===== src/rtl/pulse_interval_fifo_if.sv =====
// Output stream of the pulse interval FIFO.
// Groups the measured-interval handshake (out_data/out_valid/out_ready) with the
// occupancy (level) and sticky drop flag (overflow).
//   master : driven by pulse_interval_fifo
//   slave  : the consumer, drives out_ready
interface pulse_interval_fifo_if #(
  parameter int CNT_W = 8,
  parameter int DEPTH = 4
);
  localparam int LVL_W = $clog2(DEPTH) + 1;

  logic [CNT_W-1:0] out_data;
  logic             out_valid;
  logic             out_ready;
  logic [LVL_W-1:0] level;
  logic             overflow;

  modport master (
    output out_data,
    output out_valid,
    output level,
    output overflow,
    input  out_ready
  );

  modport slave (
    input  out_data,
    input  out_valid,
    input  level,
    input  overflow,
    output out_ready
  );
endinterface


===== src/rtl/pulse_interval_fifo.sv =====
// Pulse interval measurement with a first-word-fall-through result FIFO.
// Rising edges of in_pulse are timestamped by a saturating cycle timer; every
// armed edge pushes the distance (in cycles) from the previous edge.
// Ports:
//   clk      : single clock, rising edge
//   rst      : synchronous active-low reset
//   in_pulse : event strobe, any width; only its rising edge counts
//   en       : measurement enable (low holds timer at 0 and disarms)
//   clr      : synchronous clear of timer, armed flag, FIFO and overflow
//   out_if   : result stream (out_data/out_valid/out_ready, level, overflow)
module pulse_interval_fifo #(
  parameter int CNT_W = 8,
  parameter int DEPTH = 4
) (
  input  logic                  clk,
  input  logic                  rst,
  input  logic                  in_pulse,
  input  logic                  en,
  input  logic                  clr,
  pulse_interval_fifo_if.master out_if
);
  localparam int PTR_W = $clog2(DEPTH);
  localparam int LVL_W = PTR_W + 1;
  localparam logic [LVL_W-1:0] FULL_LVL = LVL_W'(DEPTH);
  localparam logic [CNT_W-1:0] T_MAX    = '1;

  logic             prev;
  logic [CNT_W-1:0] t;
  logic             armed;
  logic [CNT_W-1:0] mem [DEPTH];
  logic [PTR_W-1:0] wr_ptr;
  logic [PTR_W-1:0] rd_ptr;
  logic [LVL_W-1:0] level;
  logic             overflow;

  logic edge_det;
  logic push_req;
  logic full;
  logic empty;
  logic pop;
  logic push_ok;

  always_comb begin
    edge_det = in_pulse & ~prev;
    push_req = edge_det & en & armed;
    full     = (level == FULL_LVL);
    empty    = (level == '0);
    pop      = ~empty & out_if.out_ready;
    // A full FIFO still accepts a push when the head leaves in the same cycle.
    push_ok  = push_req & (~full | pop);
  end

  always_ff @(posedge clk) begin
    if (!rst) begin
      prev     <= 1'b0;
      t        <= '0;
      armed    <= 1'b0;
      wr_ptr   <= '0;
      rd_ptr   <= '0;
      level    <= '0;
      overflow <= 1'b0;
    end else begin
      // Edge history keeps tracking even through clr so a held pulse
      // does not look like a fresh edge afterwards.
      prev <= in_pulse;
      if (clr) begin
        t        <= '0;
        armed    <= 1'b0;
        wr_ptr   <= '0;
        rd_ptr   <= '0;
        level    <= '0;
        overflow <= 1'b0;
      end else begin
        if (!en) begin
          t     <= '0;
          armed <= 1'b0;
        end else if (edge_det) begin
          // t=1 on the cycle after an edge, so t equals the edge distance.
          t     <= CNT_W'(1);
          armed <= 1'b1;
        end else if (t != T_MAX) begin
          t <= t + 1'b1;
        end

        if (push_ok) wr_ptr <= wr_ptr + 1'b1;
        if (pop)     rd_ptr <= rd_ptr + 1'b1;

        if (push_ok && !pop)      level <= level + 1'b1;
        else if (!push_ok && pop) level <= level - 1'b1;

        if (push_req && full && !pop) overflow <= 1'b1;
      end
    end
  end

  // Storage needs no reset: out_valid gates every read.
  always_ff @(posedge clk) begin
    if (rst && !clr && push_ok) mem[wr_ptr] <= t;
  end

  assign out_if.out_valid = ~empty;
  assign out_if.out_data  = empty ? '0 : mem[rd_ptr];
  assign out_if.level     = level;
  assign out_if.overflow  = overflow;
endmodule


===== src/flat_wrapper.sv =====
// flat-port wrapper written by rule: the top's interface ports become plain ports
module pulse_interval_fifo_flat 
#(
  parameter int CNT_W = 8,
  parameter int DEPTH = 4
)
  (clk, rst, in_pulse, en, clr, out_if_out_data, out_if_out_valid, out_if_level, out_if_overflow, out_if_out_ready);
  pulse_interval_fifo_if #(.CNT_W(CNT_W), .DEPTH(DEPTH)) out_if_i ();
  input  logic clk;
  input  logic rst;
  input  logic in_pulse;
  input  logic en;
  input  logic clr;
  output wire logic [$bits(out_if_i.out_data)-1:0] out_if_out_data;
  output wire logic [$bits(out_if_i.out_valid)-1:0] out_if_out_valid;
  output wire logic [$bits(out_if_i.level)-1:0] out_if_level;
  output wire logic [$bits(out_if_i.overflow)-1:0] out_if_overflow;
  input wire logic [$bits(out_if_i.out_ready)-1:0] out_if_out_ready;
  assign out_if_out_data = out_if_i.out_data;
  assign out_if_out_valid = out_if_i.out_valid;
  assign out_if_level = out_if_i.level;
  assign out_if_overflow = out_if_i.overflow;
  assign out_if_i.out_ready = out_if_out_ready;
  pulse_interval_fifo #(.CNT_W(CNT_W), .DEPTH(DEPTH)) u_core (.clk(clk), .rst(rst), .in_pulse(in_pulse), .en(en), .clr(clr), .out_if(out_if_i));
endmodule

===== config.mk =====
export PLATFORM = ihp-sg13g2
export DESIGN_NAME = pulse_interval_fifo_flat
export DESIGN_NICKNAME = d
export VERILOG_FILES = /design/src/rtl/pulse_interval_fifo_if.sv /design/src/rtl/pulse_interval_fifo.sv /design/src/flat_wrapper.sv
export SDC_FILE = /design/constraint.sdc
export NUM_CORES = 1
export LEC_CHECK = 0
export BUFFER_PORTS_ARGS = -buffer_cell sg13g2_buf_2
export CORE_MARGIN = 24
export CORE_UTILIZATION = 43
export DETAILED_ROUTE_END_ITERATION = 6
export PLACE_DENSITY = 0.67
export SLEW_MARGIN = 40
export SYNTH_ARGS = -nofsm -noshare
export SYNTH_HDL_FRONTEND = slang
export SYNTH_SLANG_ARGS = --single-unit

===== constraint.sdc =====
create_clock -name clk -period 2.85 [get_ports clk]
set_input_delay 0.1425 -clock clk [delete_from_list [all_inputs] [get_ports clk]]
set_output_delay 0.1425 -clock clk [all_outputs]
set_load 0.01 [all_outputs]

==> qor.yml, run 1 <==
cp.arrival_ns: 1.54
max_stage_delay_ns: 0.45
clockRootBuffer: "buf_4"
p_leak_nw: 322.9
via_per_inst: 5.453
grt_max_degree: 9
max_freq_ghz: 0.7000
maxSlewViolCount: 0
r2r_setup_slack_ns: 1.42
htreeDepth: 3
gr-usage-all-layers: 0.04136
clkSinkCount: 52
postSynthAreaPerCell_um2: 22.37
antenna_found_initial: 0
synth_cells: 197
worstRegToRegCells: 5
critPathRequiredTime_ns: 2.96
dp.final_hpwl_mm: 4.673
vias: 1494
cp-start-kind: "flop"
grt_first_pass_wirelength_mm: 9.993
r2r_start: "u_core.out_if.level[0]"
fin_crit_sh: 0.5013
finClkSkew_ns: 0.006200
hold_violations: 0
synth_top_area_frac: 0.5780
setup_ws_ns: 1.421
drv_fanout: 0
ctsResizeCount: 0
wirelength_mm: 6.271
die-height_um: 149.2
post-cts-setup-buffers: 0
synth_top_cell_by_area: "dfrbpq_1"
io_buffers: 18
place_ws_ns: 1.391
r2r_end: "u_core.mem[1][5]"
wire_per_inst_um: 22.89
final_area_mm2: 0.005051
n_fill_cell: 557
clock_path_buffers: 2
ctsHoldBuffers: 0
cts_buffers: 9
drt-initial-drc-count: 69
worst-path-stages: 5
ys_warn_count: 1
tapCellCount: 0
status: "complete, no violations"
die_w_um: 149.2
rsz0062_at_grt: "false"
crit_family: "simple AND/OR/NAND/NOR gates"
max-slew-margin-rel: 0.7826
setup_tns_ns: 0
cp-end-kind: "flop"
insertion_delay_ns: 0.23
synth_seq_cells: 52
worstPathCellList: "nand2b_1, nor3_1, nand2b_2, nor4_2, mux2_1"
rows: 26
power.density_mw_per_mm2: 254.0
place_area_mm2: 0.004899
crit_type: "flop to flop"
ant_nets: 0
max-vdd-ir-drop_mv: 2.079
tritoncts: "built"
area_delta_synth_final_pct: 14.62
crit_start: "u_core.out_if.level[0]"
path_buf_inv: 0
hp-class: "input pin to flop"
drive_gt1_frac: 0.1241
max_cap_viol_count: 0
slowest_stage: "nor4_2"
ios: 19
period_needed_ns: 1.429
path_clk_slew_ns: 0.05
first_global_vias: 1566
final_nets: 278
setup_viol: 0
overflow: 0
coreArea_mm2: 0.009907
die-area_mm2: 0.02227
ys_seq_area_frac: 0.5780
ys_types: 27
seqCellArea_mm2: 0.002547
cp-endpoint: "u_core.mem[1][5]"
multi_input_area_mm2: 0.001747
initial_core_util: 0.4449
critical_path.max_fanout: 8
synth_area_leaders: "dfrbpq_1 (58%), mux2_1 (13%), mux4_1 (6.9%)"
drcViolationCount: 0
first_pass_iters: 4
n_antenna_cell: 0
worst_pin_slew_ns: 0.5451
place_congestion: 0.4912
synth_area_mm2: 0.004407
[cell usage in the layout (no fill, tap or decap), types with 5 or more instances in the layout]
master	n
buf_2	18
nor3_1	5
inv_1	13
a21oi_1	13
nor2_1	16
tiehi	52
and2_1	13
mux2_1	32
buf_4	9
o21ai_1	5
mux4_1	8
dfrbpq_1	52
[per-layer routing]
layer / vias up / wire, µm / global-route usage
Metal1: 837 / - / -
Metal5: - / 0 / 0
Metal2: 634 / 3295 / 0.1008
Metal3: 23 / 2853 / 0.06815
Metal4: 0 / 121 / 0
[report_power, final]
part	switching (mW)	internal (mW)
clock network	0.155	0.121
registers	0.00135	0.985
logic	0.0152	0.00530
total	0.172	1.11
[registers in the layout (all words and copies together) (netlist names), named ones only]
name	count
u_core.mem	32
u_core.t	8
u_core.out_if.level	3
u_core.rd_ptr	2
u_core.wr_ptr	2
u_core.armed	1
u_core.out_if.overflow	1
u_core.prev	1
[worst reg2reg max path, stage by stage, from the launching register on]
cell	delay (ns)
dfrbpq_1	0.24
nand2b_1	0.12
nor3_1	0.07
nand2b_2	0.16
nor4_2	0.45
mux2_1	0.26
[cells in the mapped netlist, drive strengths merged]
library cell  count
nor4              5
nor2b             4
dfrbpq           52
nand3             4
and3              2
xnor2             2
nand2b            6
nor2             17
inv               9
xor2              3
or2               1
tiehi             1
buf               7
o21ai             5
mux4              8
nor3              5
or4               2
mux2             32
nand3b            1
and2             13
nand2             5
a21oi            13
[cell type report]
cell class	count	area share
inverters	9	0.009698
repair buffers	20	0.03520
clock buffers	9	0.02586
multi-input cells	128	0.3459
tie cells	52	0.07471
flip-flops and latches	52	0.5043
clock inverters	4	0.004310
[worst min path at each step]
stage          slack (ns)                endpoint              startpoint  cells after the start
6_report             0.07             u_core.prev                in_pulse                      2
5_1_grt              0.05             u_core.prev                in_pulse                      2
4_1_cts              0.06             u_core.prev                in_pulse                      2
3_5_place_dp         0.28  u_core.out_if.overflow  u_core.out_if.overflow                      2
3_3_place_gp         0.29            u_core.armed            u_core.armed                      2
2_1_floorplan        0.23             u_core.prev                in_pulse                      1
[stage by stage]
stage	std cells	hold WS (ns)	util	power (mW)
2_1_floorplan	248	0.2290	-	1.014
3_3_place_gp	261	0.2944	0.4945	1.020
3_5_place_dp	261	0.2815	0.4945	1.020
4_1_cts	274	0.06186	0.5099	1.296
5_1_grt	274	0.05085	0.5099	1.321
6_report	274	0.07372	0.5099	1.283
[cells by family after synthesis]
group	count (synthesis)	synth area share
flip-flops	52	0.5780
AND/OR/NAND/NOR	65	0.1420
other	1	0.001647
AO/OA/AOI/OAI	18	0.03705
XOR/XNOR	5	0.01647
multiplexers	40	0.2009
buffers and inverters	16	0.02388
(Power assumes the default switching activity.)
==> run 2: changes to the inputs <==
Settings changed: PLACE_DENSITY 0.67 to 0.7.
Clock period 2.85 ns to 1.3 ns, I/O delays scaled along.
==> run 2 against run 1 <==
Effect of this change: final area increased by 2.6%; hold slack got worse by 0.037 ns; critical path depth unchanged; sequential share of layout area decreased by 1.3 points; clock power increased by 120%; worst setup slack got worse by 1.3 ns; critical endpoint is now u_core.mem[3][7].
==> qor.yml, run 2 (synthesis results as in run 1) <==
status: "complete, no violations"
drive_gt1_frac: 0.1399  # +0.01577
clock_path_buffers: 2  # unchanged
gr-usage-all-layers: 0.04286  # +0.001505
insertion_delay_ns: 0.24  # about the same
fin_crit_sh: 0.9021  # +0.4009
multi_input_area_mm2: 0.001758  # +0.62%
clkSinkCount: 52  # unchanged
worst_pin_slew_ns: 0.3158  # -0.2293 ns
cp.arrival_ns: 1.29  # -0.25 ns
die_w_um: 149.2  # unchanged
hold_violations: 0  # unchanged
hold_depth: 4  # +2
dp.final_hpwl_mm: 4.795  # +2.6%
final_nets: 290  # +4.3%
n_fill_cell: 539  # -3.2%
placed_cells_incl_taps: 270  # +3.4%
rows: 26  # unchanged
holdPathEnd: "u_core.t[0]"
vias: 1535  # +2.7%
tapCellCount: 0  # unchanged
hp-class: "input pin to flop"
wire_per_inst_um: 22.38  # -2.2%
htreeDepth: 3  # unchanged
ios: 19  # unchanged
max_freq_ghz: 0.8527  # +22%
worstRegToRegCells: 5  # unchanged
die-height_um: 149.2  # unchanged
antenna_found_initial: 0  # unchanged
cp-start-kind: "flop"
maxSlewViolCount: 0  # unchanged
regMostFlops: "u_core.mem"
max_stage_delay_ns: 0.33  # -0.12 ns
metal4_length_um: 42  # -65%
final_cells: 286  # +4.4%
max_cap_viol_count: 0  # unchanged
grt_max_degree: 9  # unchanged
place_congestion: 0.4889  # -0.47%
coreArea_mm2: 0.009907  # unchanged
critical_path.max_fanout: 8  # unchanged
via_per_inst: 5.367  # -1.6%
drcViolationCount: 0  # unchanged
clockRootBuffer: "buf_4"
wirelength_mm: 6.400  # +2.1%
overflow: 0  # unchanged
io_buffers: 18  # unchanged
initial_core_util: 0.4449  # unchanged
grt_first_pass_wirelength_mm: 10.38  # +3.8%
max-vdd-ir-drop_mv: 3.963  # +91%
period_needed_ns: 1.173  # -0.2559 ns
cts_buffers: 9  # unchanged
r2r_end: "u_core.mem[3][7]"
drt-initial-drc-count: 107  # +55%
largest_register_ffs: 32  # unchanged
place_area_mm2: 0.004966  # +1.4%
crit_type: "flop to flop"
dr.max_layer_used: "Metal4"
dr_wl_metal3_mm: 2.814  # -1.4%
die-area_mm2: 0.02227  # unchanged
first_global_vias: 1623  # +3.6%
worstPathCellList: "nand2b_1, nor3_1, nand2b_2, or4_2, mux2_1"
setup_ws_ns: 0.1272  # -1.294 ns
place_ws_ns: 0.09499  # -1.296 ns
wl_metal2_mm: 3.543  # +7.5%
path_clk_slew_ns: 0.05  # about the same
rsz0062_at_grt: "false"
first_pass_iters: 4  # unchanged
slowest_stage: "or4_2"
holdCritStartpoint: "clr"
r2r_setup_slack_ns: 0.13  # -1.29 ns
setup_viol: 0  # unchanged
max-slew-margin-rel: 0.8740  # +0.09144
r2r_start: "u_core.out_if.level[2]"
layout_common_cells: "dfrbpq_1 (52), tiehi (52), mux2_1 (32), buf_2 (20), nor2_1 (16)"
p_leak_nw: 319.2  # -1.1%
path_buf_inv: 0  # unchanged
fin_util: 0.5231  # +0.01319
crit_family: "simple AND/OR/NAND/NOR gates"
seqCellArea_mm2: 0.002547  # unchanged
finClkSkew_ns: 0.006669  # +0.0004684 ns
final_area_mm2: 0.005182  # +2.6%
ant_nets: 0  # unchanged
reg_top3: "u_core.mem: 32 flops, u_core.t: 8 flops, u_core.out_if.level: 3 flops"
critPathRequiredTime_ns: 1.42  # -1.54 ns
cp-end-kind: "flop"
post-cts-setup-buffers: 0  # unchanged
drv_fanout: 0  # unchanged
n_antenna_cell: 0  # unchanged
power.density_mw_per_mm2: 542.8  # +110%
area_delta_synth_final_pct: 17.58
setup_tns_ns: 0  # unchanged
tritoncts: "built"
-- run 2: cell types whose count changed in the layout (fill, tap and decap cells not counted) --
cell | previous run | this run
inv_2 | 0 | 1
inv_1 | 13 | 12
nor3_2 | 0 | 1
or4_2 | 0 | 2
buf_2 | 18 | 20
nor3_1 | 5 | 4
dlygate4sd3_1 | 0 | 3
or4_1 | 2 | 0
buf_1 | 2 | 9
-- run 2: worst max-delay path by stage --
stage,start,depth (start not counted),slack (ns),end
after CTS,u_core.out_if.level[0],6,0.02,out_if_out_data[4]
after global placement,u_core.out_if.level[2],5,0.13,u_core.mem[3][7]
after detailed placement,u_core.out_if.level[2],5,0.09,u_core.mem[3][5]
after global routing,u_core.out_if.level[2],5,0.02,u_core.mem[3][7]
after floorplan,u_core.out_if.level[0],5,0.08,u_core.mem[1][1]
final,u_core.out_if.level[2],5,0.13,u_core.mem[3][7]
-- run 2: cell type report --
type / count / area share
multi-input cells: 128 / 0.3393
flip-flops and latches: 52 / 0.4916
inverters: 9 / 0.009804
tie cells: 52 / 0.07283
repair buffers: 32 / 0.05707
clock buffers: 9 / 0.02521
clock inverters: 4 / 0.004202
-- run 2: per-layer routing --
layer   vias up  GRT usage
Metal4        0          0
Metal2      655     0.1110
Metal3       10    0.06559
Metal1      870          -
Metal5        -          0
-- run 2: what timing repair did --
action                                 4_1_cts  5_1_grt
setup endpoints to repair                    0       24
endpoints found under the hold margin        3        0
resized for setup                            0        5
hold buffers                                 3        0
-- run 2: power by group --
part / total (mW) / switching, mW / internal, mW
logic: 0.0512 / 0.0346 / 0.0167
clock network: 0.599 / 0.335 / 0.264
registers: 2.16 / 0.00227 / 2.16
-- run 2: tightest hold or removal path: cells and delay by family --
kind                   cells  cell delay (ns)
buffers and inverters      1             0.05
AND/OR/NAND/NOR            2             0.09
AO/OA/AOI/OAI              1             0.03
-- run 2: metrics by stage --
| step | hold slack (ns) | power [mW] |
|---|---|---|
| 3_5_place_dp | 0.2336 | 2.236 |
| 4_1_cts | 0.02818 | 2.836 |
| 5_1_grt | 0.04116 | 2.897 |
| 6_report | 0.03662 | 2.813 |
| 3_3_place_gp | 0.2302 | 2.236 |
| 2_1_floorplan | 0.1515 | 2.224 |
==> run 3: changes to the inputs <==
Settings changed: CORE_UTILIZATION 43 to 44, PLACE_DENSITY 0.7 to 0.71.
==> run 3 against run 2 <==
Effect of this change: flip-flop and latch count stayed put; register-to-register slack hardly changed; non-clock buffer count is 1 higher; global-route usage hardly changed; worst setup slack better by 0.0082 ns; sequential power hardly changed; sequential share of layout area is 0.086 points lower; maximum frequency is 0.70% higher; critical path depth is 3 higher; largest cell class unchanged; first-iteration DRC count is 25% lower.
==> qor.yml, run 3 (synthesis results as in run 1) <==
crit_family: "buffers and inverters"
drcViolationCount: 0  # unchanged
largest_register_ffs: 32  # unchanged
htreeDepth: 3  # unchanged
vias: 1518  # -1.1%
finClkSkew_ns: 0.005776  # -0.0008929 ns
setup_viol: 0  # unchanged
io_buffers: 18  # unchanged
worst_pin_slew_ns: 0.2816  # -0.03426 ns
via_per_inst: 5.289  # -1.5%
die-height_um: 148.1  # -0.78%
dr_wl_metal3_mm: 2.860  # +1.6%
finalPower_mw: 2.821  # +0.28%
cts_buffers: 9  # unchanged
max-vdd-ir-drop_mv: 3.561  # -10%
post-cts-setup-buffers: 0  # unchanged
clock_path_buffers: 2  # unchanged
cp.arrival_ns: 1.28  # about the same
insertion_delay_ns: 0.23  # about the same
max_freq_ghz: 0.8587  # +0.70%
die-area_mm2: 0.02193  # -1.5%
drive_gt1_frac: 0.1429  # +0.002997
first_pass_iters: 4  # unchanged
tritoncts: "built"
drv_fanout: 0  # unchanged
fin_crit_sh: 0.8958  # -0.006301
grt_first_pass_wirelength_mm: 10.48  # +1.0%
path_buf_inv: 3  # +3
critPathRequiredTime_ns: 1.42  # about the same
path_clk_slew_ns: 0.05  # about the same
initial_core_util: 0.4671  # +0.02224
power.density_mw_per_mm2: 543.3  # +0.11%
max_cap_viol_count: 0  # unchanged
rows: 25  # -3.8%
first_global_vias: 1640  # +1.0%
gr-usage-all-layers: 0.04325  # +0.0003855
maxSlewViolCount: 0  # unchanged
wirelength_mm: 6.430  # +0.47%
p_leak_nw: 285.8  # -10%
coreArea_mm2: 0.009435  # -4.8%
ant_nets: 0  # unchanged
worst_hold_slack_ns: 0.03575  # -0.0008679 ns
hold_violations: 0  # unchanged
dp.final_hpwl_mm: 4.817  # +0.45%
worstPathCellList: "dlygate4sd3_1, buf_2, nand2b_2, nor2_2, nand2b_2, nor4_2, buf_2, mux2_1"
place_congestion: 0.4766  # -2.5%
hp-class: "input pin to flop"
wl_metal2_mm: 3.534  # -0.25%
grt_max_degree: 9  # unchanged
wire_per_inst_um: 22.40  # +0.12%
area_delta_synth_final_pct: 17.79
die_w_um: 148.1  # -0.78%
clockRootBuffer: "buf_4"
r2r_setup_slack_ns: 0.14  # about the same
slowest_stage: "dlygate4sd3_1"
clkSinkCount: 52  # unchanged
cp-end-kind: "flop"
critical_path.max_fanout: 6  # -2
final_nets: 291  # +0.34%
crit_type: "input pin to flop"
setup_tns_ns: 0  # unchanged
drt-initial-drc-count: 80  # -25%
overflow: 0  # unchanged
tapCellCount: 0  # unchanged
rsz0062_at_grt: "false"
max_stage_delay_ns: 0.34  # about the same
ios: 19  # unchanged
status: "complete, no violations"
antenna_found_initial: 0  # unchanged
n_antenna_cell: 0  # unchanged
layout_common_cells: "dfrbpq_1 (52), tiehi (52), mux2_1 (32), buf_2 (22), nor2_1 (16)"
period_needed_ns: 1.165  # -0.008191 ns
regMostFlops: "u_core.mem"
max-slew-margin-rel: 0.8877  # +0.01366
reg_top3: "u_core.mem: 32 flops, u_core.t: 8 flops, u_core.out_if.level: 3 flops"
cp-start-kind: "input pin"
metal4_length_um: 35  # -17%
==> run 3: cell count changes in the layout (fill, tap and decap cells not counted), sizes merged <==
| cell | change |
|---|---|
| buf | +1 |
==> run 3: path summary, 6_finish.rpt <==
path                     startpoint  cells after the start                      to
max reg2reg  u_core.out_if.level[2]                      6        u_core.mem[0][5]
max                        in_pulse                      8        u_core.mem[0][5]
min                             clr                      4             u_core.t[0]
min reg2reg  u_core.out_if.overflow                      2  u_core.out_if.overflow
==> run 3: where the power goes <==
part / switching, mW / total [mW] / internal [mW]
logic: 0.0359 / 0.0529 / 0.0170
registers: 0.00119 / 2.16 / 2.16
clock network: 0.342 / 0.607 / 0.265
total: 0.379 / 2.82 / 2.44
==> run 3: worst reg2reg max path, stage delays in order (launching register included) <==
cell      delay [ns]
dfrbpq_1        0.23
nand2b_1        0.09
nor3_1          0.06
nand2b_2        0.16
nor4_2          0.14
buf_2           0.18
mux2_1          0.18
==> run 3: metal layers <==
metal	GRT usage	part of all wire
Metal2	0.1102	0.55
Metal3	0.06760	0.44
Metal4	0	0.0054
Metal5	0	0
==> run 3: final cells by class <==
type                            instances  area, µm²
Sequential cell                        52       2547
Multi-Input combinational cell        128       1758
Tie cell                               52      377.4
Inverter                                9      48.99
Timing Repair Buffer                   33      306.6
Clock inverter                          4      21.77
Clock buffer                            9      130.6
Fill cell                             519       4244
==> run 3: timing repair <==
action / 4_1_cts / 5_1_grt
resized for setup: 0 / 6
hold buffers: 3 / 0
endpoints found under the hold margin: 2 / 0
setup endpoints to repair: 0 / 29
==> run 3: per-stage QoR <==
step	cell area, µm²	instances	utilization	setup slack (ns)
after global routing	5191	287	0.5502	0.004940
after CTS	5175	287	0.5485	0.02788
after detailed placement	4973	271	0.5271	0.1156
final	5191	287	0.5502	0.1354
after global placement	4973	271	0.5271	0.1300
after floorplan	4777	248	-	0.08069
